==> config.mk <==
export PLATFORM = ihp-sg13g2
export DESIGN_NAME = task_event_timer
export DESIGN_NICKNAME = d
export VERILOG_FILES = /design/src/rtl/task_event_timer.sv
export SDC_FILE = /design/constraint.sdc
export NUM_CORES = 2
export LEC_CHECK = 0
export BUFFER_PORTS_ARGS = -buffer_cell sg13g2_buf_2
export CELL_PAD_IN_SITES_DETAIL_PLACEMENT = 2
export CELL_PAD_IN_SITES_GLOBAL_PLACEMENT = 2
export CORE_UTILIZATION = 34
export CTS_BUF_LIST = sg13g2_buf_16
export DETAILED_ROUTE_END_ITERATION = 8
export GPL_TIMING_DRIVEN = 1
export PLACE_DENSITY = 0.87
export SLEW_MARGIN = 20
export SYNTH_ARGS = -nofsm -noshare
export SYNTH_HDL_FRONTEND = slang
export SYNTH_SLANG_ARGS = --single-unit
==> constraint.sdc <==
create_clock -name clk -period 6.3 [get_ports clk]
set_clock_uncertainty 0.1 [all_clocks]
set_input_delay 0.63 -clock clk [delete_from_list [all_inputs] [get_ports clk]]
set_output_delay 0.63 -clock clk [all_outputs]
set_load 0.02 [all_outputs]
==> src/rtl/task_event_timer.sv <==
// Per-task periodic activation, deadline and watchdog timers with sticky event flags.
// Define TASK_EVENT_TIMER_CNT_EN to build the mrCntSleep/mrCntRun counters.
module task_event_timer #(
    parameter int NUM_TASKS = 4
) (
    input  logic                         clk,
    input  logic                         reset,
    input  logic [NUM_TASKS*32-1:0]      tev_preset,
    input  logic [NUM_TASKS*32-1:0]      wdev_preset,
    input  logic [NUM_TASKS*32-1:0]      d1ev_preset,
    input  logic [NUM_TASKS*32-1:0]      d2ev_preset,
    input  logic [NUM_TASKS*32-1:0]      tr_ctrl,
    input  logic [NUM_TASKS-1:0]         tr_we,
    input  logic                         run_valid,
    input  logic [$clog2(NUM_TASKS)-1:0] run_task,
    input  logic [NUM_TASKS-1:0]         task_done,
    output logic [NUM_TASKS*4-1:0]       cr_ev,
    output logic [NUM_TASKS*32-1:0]      cnt_sleep,
    output logic [NUM_TASKS*32-1:0]      cnt_run,
    output logic [NUM_TASKS-1:0]         task_ready,
    output logic                         irq
);
    localparam int TW = $clog2(NUM_TASKS);

    typedef enum logic [1:0] {
        ST_OFF,
        ST_SLEEP,
        ST_ACTIVE
    } state_e;

    state_e      state_q [NUM_TASKS];
    state_e      state_d [NUM_TASKS];
    logic [31:0] ptmr_q  [NUM_TASKS];
    logic [31:0] ptmr_d  [NUM_TASKS];
    logic [31:0] dtmr_q  [NUM_TASKS];
    logic [31:0] dtmr_d  [NUM_TASKS];
    logic [31:0] wtmr_q  [NUM_TASKS];
    logic [31:0] wtmr_d  [NUM_TASKS];
    logic [3:0]  ev_q    [NUM_TASKS];
    logic [3:0]  ev_d    [NUM_TASKS];
    logic [3:0]  ev_set  [NUM_TASKS];
    logic [NUM_TASKS-1:0] f1_q, f1_d, f2_q, f2_d;
    logic        irq_q, irq_d;

    logic [31:0] tev [NUM_TASKS];
    logic [31:0] wd  [NUM_TASKS];
    logic [31:0] d1  [NUM_TASKS];
    logic [31:0] d2  [NUM_TASKS];
    logic [3:0]  mask [NUM_TASKS];
    logic [NUM_TASKS-1:0] en, kick, clr, hit;
    logic        unused_ctrl;

    assign unused_ctrl = ^tr_ctrl;

    for (genvar g = 0; g < NUM_TASKS; g++) begin : g_task
        assign tev[g]  = tev_preset[32*g +: 32];
        assign wd[g]   = wdev_preset[32*g +: 32];
        assign d1[g]   = d1ev_preset[32*g +: 32];
        assign d2[g]   = d2ev_preset[32*g +: 32];
        assign mask[g] = tr_ctrl[32*g+8 +: 4];
        assign en[g]   = tr_ctrl[32*g];
        assign kick[g] = tr_we[g] & tr_ctrl[32*g+1];
        assign clr[g]  = tr_we[g] & tr_ctrl[32*g+2];
        assign hit[g]  = run_valid && (run_task == TW'(g));
        assign cr_ev[4*g +: 4] = ev_q[g];
        assign task_ready[g]   = (state_q[g] == ST_ACTIVE);
    end

    always_comb begin
        irq_d = 1'b0;
        for (int i = 0; i < NUM_TASKS; i++) begin
            state_d[i] = state_q[i];
            ptmr_d[i]  = ptmr_q[i];
            dtmr_d[i]  = dtmr_q[i];
            wtmr_d[i]  = wtmr_q[i];
            f1_d[i]    = f1_q[i];
            f2_d[i]    = f2_q[i];
            ev_set[i]  = 4'b0;
            case (state_q[i])
                ST_OFF: begin
                    ptmr_d[i]  = 32'd0;
                    dtmr_d[i]  = 32'd0;
                    wtmr_d[i]  = 32'd0;
                    state_d[i] = ST_SLEEP;
                end
                ST_SLEEP: begin
                    ptmr_d[i] = ptmr_q[i] + 32'd1;
                    if (tev[i] != 32'd0 && ptmr_q[i] + 32'd1 >= tev[i]) begin
                        state_d[i]   = ST_ACTIVE;
                        ptmr_d[i]    = 32'd0;
                        dtmr_d[i]    = 32'd0;
                        wtmr_d[i]    = 32'd0;
                        f1_d[i]      = 1'b0;
                        f2_d[i]      = 1'b0;
                        ev_set[i][0] = 1'b1;
                    end
                end
                ST_ACTIVE: begin
                    dtmr_d[i] = dtmr_q[i] + 32'd1;
                    if (d1[i] != 32'd0 && dtmr_q[i] + 32'd1 >= d1[i] && !f1_q[i]) begin
                        ev_set[i][2] = 1'b1;
                        f1_d[i]      = 1'b1;
                    end
                    if (d2[i] != 32'd0 && dtmr_q[i] + 32'd1 >= d2[i] && !f2_q[i]) begin
                        ev_set[i][3] = 1'b1;
                        f2_d[i]      = 1'b1;
                    end
                    if (hit[i]) begin
                        wtmr_d[i] = wtmr_q[i] + 32'd1;
                        if (wd[i] != 32'd0 && wtmr_q[i] + 32'd1 >= wd[i]) begin
                            wtmr_d[i]    = 32'd0;
                            ev_set[i][1] = !kick[i];
                        end
                    end
                    if (task_done[i]) begin
                        state_d[i] = ST_SLEEP;
                        ptmr_d[i]  = 32'd0;
                    end
                end
                default: state_d[i] = ST_OFF;
            endcase
            if (kick[i]) wtmr_d[i] = 32'd0;
            // Disable overrides everything, including events raised this cycle.
            if (!en[i]) begin
                state_d[i] = ST_OFF;
                ptmr_d[i]  = 32'd0;
                dtmr_d[i]  = 32'd0;
                wtmr_d[i]  = 32'd0;
                ev_set[i]  = 4'b0;
            end
            ev_d[i] = (clr[i] ? 4'b0 : ev_q[i]) | ev_set[i];
            irq_d   = irq_d | (|(ev_q[i] & mask[i]));
        end
    end

    always_ff @(posedge clk) begin
        if (!reset) begin
            for (int i = 0; i < NUM_TASKS; i++) begin
                state_q[i] <= ST_OFF;
                ptmr_q[i]  <= 32'd0;
                dtmr_q[i]  <= 32'd0;
                wtmr_q[i]  <= 32'd0;
                ev_q[i]    <= 4'b0;
            end
            f1_q  <= '0;
            f2_q  <= '0;
            irq_q <= 1'b0;
        end else begin
            for (int i = 0; i < NUM_TASKS; i++) begin
                state_q[i] <= state_d[i];
                ptmr_q[i]  <= ptmr_d[i];
                dtmr_q[i]  <= dtmr_d[i];
                wtmr_q[i]  <= wtmr_d[i];
                ev_q[i]    <= ev_d[i];
            end
            f1_q  <= f1_d;
            f2_q  <= f2_d;
            irq_q <= irq_d;
        end
    end

    assign irq = irq_q;

`ifdef TASK_EVENT_TIMER_CNT_EN
    logic [31:0] cnt_sleep_q [NUM_TASKS];
    logic [31:0] cnt_sleep_d [NUM_TASKS];
    logic [31:0] cnt_run_q   [NUM_TASKS];
    logic [31:0] cnt_run_d   [NUM_TASKS];

    // Saturating counters; CLR wins over a same-cycle increment.
    always_comb begin
        for (int i = 0; i < NUM_TASKS; i++) begin
            cnt_sleep_d[i] = cnt_sleep_q[i];
            cnt_run_d[i]   = cnt_run_q[i];
            if (clr[i]) begin
                cnt_sleep_d[i] = 32'd0;
                cnt_run_d[i]   = 32'd0;
            end else begin
                if (state_q[i] == ST_SLEEP && cnt_sleep_q[i] != '1)
                    cnt_sleep_d[i] = cnt_sleep_q[i] + 32'd1;
                if (hit[i] && cnt_run_q[i] != '1)
                    cnt_run_d[i] = cnt_run_q[i] + 32'd1;
            end
        end
    end

    always_ff @(posedge clk) begin
        for (int i = 0; i < NUM_TASKS; i++) begin
            if (!reset) begin
                cnt_sleep_q[i] <= 32'd0;
                cnt_run_q[i]   <= 32'd0;
            end else begin
                cnt_sleep_q[i] <= cnt_sleep_d[i];
                cnt_run_q[i]   <= cnt_run_d[i];
            end
        end
    end

    for (genvar g = 0; g < NUM_TASKS; g++) begin : g_cnt
        assign cnt_sleep[32*g +: 32] = cnt_sleep_q[g];
        assign cnt_run[32*g +: 32]   = cnt_run_q[g];
    end
`else
    assign cnt_sleep = '0;
    assign cnt_run   = '0;
`endif

endmodule
# After elaboration in Yosys (flattened, before gate mapping)
# Memories as Yosys holds them, arrays and structs flattened.
# Index checks and enable logic that the tools add are counted.
dict set report word_totals {
  output_inout_bits 277
  elab_cells 327
  rom_bits 0
  latchBits 0
  ramBits 408
  register_bits 9
  in_bits 653
  mem_count 5
}
# name depth width rd rd_clocked_by_memory_dff write_ports line_no
set memory_table {}
lappend memory_table {dtmr_q 4 32 4 0 4 35} ;# logic [31:0] dtmr_q [NUM_TASKS];
lappend memory_table {ptmr_q 4 32 4 0 4 33} ;# logic [31:0] ptmr_q [NUM_TASKS];
lappend memory_table {wtmr_q 4 32 4 0 4 37} ;# logic [31:0] wtmr_q [NUM_TASKS];
lappend memory_table {ev_q 4 4 4 0 4 39} ;# logic [3:0] ev_q [NUM_TASKS];
lappend memory_table {state_q 4 2 4 0 4 31} ;# state_e state_q [NUM_TASKS];
dict set report classes {
  n_mul 0
  reduce_logical 77
  eq_ne 23
  bitwise_logic 39
  div_mod_pow 0
  n_shift 0
  n_addsub 12
  n_lt_le_gt_ge 16
  mux 146
}
# op count
set ops {}
lappend ops {{32-bit two-way mux} 52}
lappend ops {{32-bit case mux with 3 select lines} 12}
lappend ops {{32-bit greater-or-equal comparator} 16}
lappend ops {{32-bit nonzero test} 16}
lappend ops {{32-bit by 1-bit adder with 32-bit output, second input constant} 12}
lappend ops {{4-bit two-way mux} 12}
lappend ops {{1-bit two-way mux} 38}
lappend ops {{2-bit two-way mux} 16}
lappend ops {{1-bit logical AND} 28}
lappend ops {{2-bit case mux with 3 select lines} 4}
lappend ops {{3-bit AND reduction} 8}
lappend ops {{1-bit OR} 23}
lappend ops {{4-bit bitwise AND} 4}
lappend ops {{2-bit by 1-bit inequality test with 1-bit output, second input constant} 8}
lappend ops {{4-bit OR} 4}
lappend ops {{1-bit case mux with 2 select lines} 8}
lappend ops {{4-bit OR reduction} 4}
lappend ops {{2-bit equality test, second input constant} 6}
lappend ops {{1-bit zero test} 12}
lappend ops {{3-bit two-way mux} 4}
lappend ops {{2-bit by 1-bit equality test with 1-bit output, second input constant} 5}
lappend ops {{2-bit zero test} 5}
lappend ops {{1-bit bitwise AND} 8}
lappend ops {{2-bit inequality test, second input constant} 4}
lappend ops {{2-bit nonzero test} 4}

# Logic depth before layout (Yosys ltp)
# An unclocked memory read counts as a cell.
dict set report logic_depth {
  depth_word 10
  depth_mapped 24
}

# Least setup slack after synthesis
# No wires, ideal clock.
dict set report synth_timing {
  path_type {reg2reg}
  from {mem ptmr_q[3][3]}
  to {mem wtmr_q[3][11]}
  t_arrival_ns 2.605
  synth_period_minus_slack_ns 2.831
  setup_slack_ns 3.469
  stages_incl_launch_ff 25
  path_cell_list {dfrbpq_1 -> buf_8 -> nand4_1 -> buf_4 -> nor4_2 -> buf_8 -> and4_1 -> buf_2 -> and4_1 -> buf_8 -> and3_2 -> buf_8 -> nand2_2 -> or4_1 -> nand3_1 -> and2_1 -> nand3_1 -> buf_4 -> o21ai_1 -> buf_8 -> a21oi_2 -> buf_8 -> buf_16 -> o21ai_1 -> o21ai_1}
}
# item line_no
set synth_rtl {}
lappend synth_rtl {{start: declaration} 33}
lappend synth_rtl {{end: declaration} 37}

==> results.cfg <==
[status]
status = finished, final reports clean

[route]
ant_nets = 0
vias = 56900
drc = 0
wire_per_inst_um = 35.1
drt_pass1_iterations = 7
drt-vias-per-instance = 6.75
drtIter0Drc = 3912
wirelength_mm = 296

[clock_tree]
cts_max_level = 3
path_clk_slew_ns = 0.03
cts-buffers-inserted = 62
clock_latency_ns = 0.33
cts_tree = done
post_cts.repair.setup_buffers = 0
cts_resized = 0
cts.sinks = 417
clockBufferDepth = 3
postCtsHoldBufs = 0
root_buffer = buf_16

[floorplanning]
die_y_um = 562
placementRows = 138
boundaryPins = 930
dieArea_sq_um = 315000
die_w_um = 562
taps = 0
initial_core_util_pct = 34.4
coreArea_sq_um = 274000

[worst_hold_path]
hold_depth = 2
hp-start = wtmr_q[0][27]
min_path_type = register to register

[setup_path]
path_cells = nand3_1 -> nor3_1 -> and4_1 -> buf_1 -> nand4_1 -> a21oi_1 -> o21ai_1 -> a221oi_1 -> nor3_1 -> nor4_2 -> a21oi_1 -> o21ai_1 -> buf_1 -> buf_1 -> buf_1 -> o21ai_1 -> a21o_1
cp_top_family = simple AND/OR/NAND/NOR gates
worstReg2RegStart = ptmr_q[0][1]
path_max_fanout = 8
path_buf_inv = 4
crit_path_end_kind = register
crit_path_top_delay_cell = nor3_1
r2r_cells = 17
max_stage_delay_ns = 0.54
path_class = register to register
path_depth = 17
path_common_cell = buf_1
cp.arrival_ns = 4.50
cp.required_ns = 6.42
start_kind = register
setup.worst_path.start = ptmr_q[0][1]

[timing]
setup_violations = 0
setup_tns_ns = 0
fanout_violations = 0
holdWs_ns = 0.205
relSlewSlack_pct = 67.2
min_period_ns = 4.38
fmax_mhz = 228
final_hold_viol_count = 0
rsz0062_at_grt = no
worst_slew_pin_slew_ns = 0.823
drv_slew = 0
period_share_pct = 69.6

[power_and_ir_drop]
seqPwrFrac_pct = 53.0
p_leak_nw = 11200
switchingPower_mw = 1.42
ir_worst_vdd_uv = 3110
p_comb_share_pct = 10.5
p_int_mw = 5.34
sw_frac_of_total_pct = 21.0
p_per_area_nw_per_um2 = 70.4
clockPowerShare_pct = 36.5

[placed_design]
gp_congestion = 0.567
place_hpwl_mm = 245
io_buffers = 573

[synthesis]
syn_area_sq_um = 94300
synth_top_area_share_pct = 21.7
ys_ff_latch = 417
seq_area_frac_synth_pct = 21.7
yosys.area.top_type = dfrbpq_1
synthCells = 8255
post_synth_num_cell_types = 40
synth_warnings = 1
avgSynthCellArea_sq_um = 11.4
synthTopCellsByArea = dfrbpq_1 22%, o21ai_1 9.0%, buf_1 8.4%, a21oi_1 7.2%, nor2_1 4.6%

[job]
drv_cap = 0

[global_route]
grt-ovfl-total = 0
grt_max_degree = 9
grt_pass1_vias = 58400
antenna_found_initial = 11
grt_pass1_wl_mm = 443
groute.usage.overall_pct = 11.6

[finish]
final_common_cell = o21ai_1
nets = 9069
area_growth_pct = 2.11
drive_above_1_share_pct = 9.22
layout_common_cells = 932 x o21ai_1, 744 x a21oi_1, 599 x nor2_1
==> worst paths after layout <==
kind	end	slack (ns)
worst max-delay path	wtmr_q[0][5]	1.92
worst min-delay path	wtmr_q[0][27]	0.20
worst max register to register	wtmr_q[0][5]	1.92
worst min register to register	wtmr_q[0][27]	0.20
==> power groups by stage <==
stage	logic, mW	clock network, mW	registers (mW)
4_1_cts	0.689	2.49	3.59
2_1_floorplan	0.487	0	3.62
3_5_place_dp	0.684	0	3.62
6_report	0.710	2.48	3.59
3_3_place_gp	0.655	0	3.62
5_1_grt	0.781	2.61	3.59
==> flip-flops by register name (all words and copies together) (netlist names) <==
| register | flops |
|---|---|
| irq | 1 |
| wtmr_q | 128 |
| ptmr_q | 128 |
| ev_q | 16 |
| state_q | 8 |
| f1_q | 4 |
| dtmr_q | 128 |
| f2_q | 4 |
==> metrics by stage <==
stage / utilization [%] / instance area, sq um / setup slack, ns / total power [mW] / std cells
6_report: 35.1 / 96300 / 1.92 / 6.78 / 8423
5_1_grt: 35.1 / 96300 / 1.40 / 6.98 / 8422
4_1_cts: 35.1 / 96300 / 1.94 / 6.77 / 8419
3_5_place_dp: 34.0 / 93300 / 1.94 / 4.30 / 8352
3_3_place_gp: 34.0 / 93300 / 2.06 / 4.28 / 8352
2_1_floorplan: - / 99200 / 3.47 / 4.11 / 8926
==> cells in the mapped netlist, drive strengths merged <==
library cell / n
a21o: 250
a21oi: 790
a221oi: 197
a22oi: 208
and2: 156
and3: 68
and4: 80
buf: 1549
dfrbpq: 417
inv: 437
mux2: 48
nand2: 598
nand2b: 219
nand3: 355
nand3b: 56
nand4: 241
nor2: 609
nor2b: 168
nor3: 318
nor4: 223
o21ai: 932
or2: 104
or3: 63
or4: 37
tiehi: 1
tielo: 1
xnor2: 94
xor2: 36
==> final cells by class <==
class                      count  area, sq um
clock inverter                 1         5.44
timing repair buffer         975         8120
inverter                     437         2390
tie                          673         4880
multi-input combinational   5850        57400
clock buffer                  66         2990
antenna                        4         21.8
fill                       20200       178000
sequential                   417        20400
==> per-layer routing <==
| layer | GRT usage (%) | wire (um) | vias up |
|---|---|---|---|
| Metal1 | - | - | 28100 |
| Metal3 | 18.0 | 128000 | 1397 |
| Metal2 | 29.0 | 158000 | 27300 |
| Metal4 | 0.428 | 9800 | 38 |
| Metal5 | 0 | 258 | - |
==> worst min-delay path, stage by stage (launching register included) <==
cell and delay (ns):
dfrbpq_1 0.18, nand2_1 0.04, o21ai_1 0.05
==> cell families (layout without fill, tap and decap cells) <==
group,count (synthesis),after routing,share of synthesized area (%)
other cells,2,677,0.0154
flops,417,417,21.7
simple gates,3295,3295,32.4
xor+xnor,130,130,2.00
buf+inv,1986,1479,17.4
compound gates,2377,2377,25.6
mux,48,48,0.924
Power figures use the tool's default switching activity.
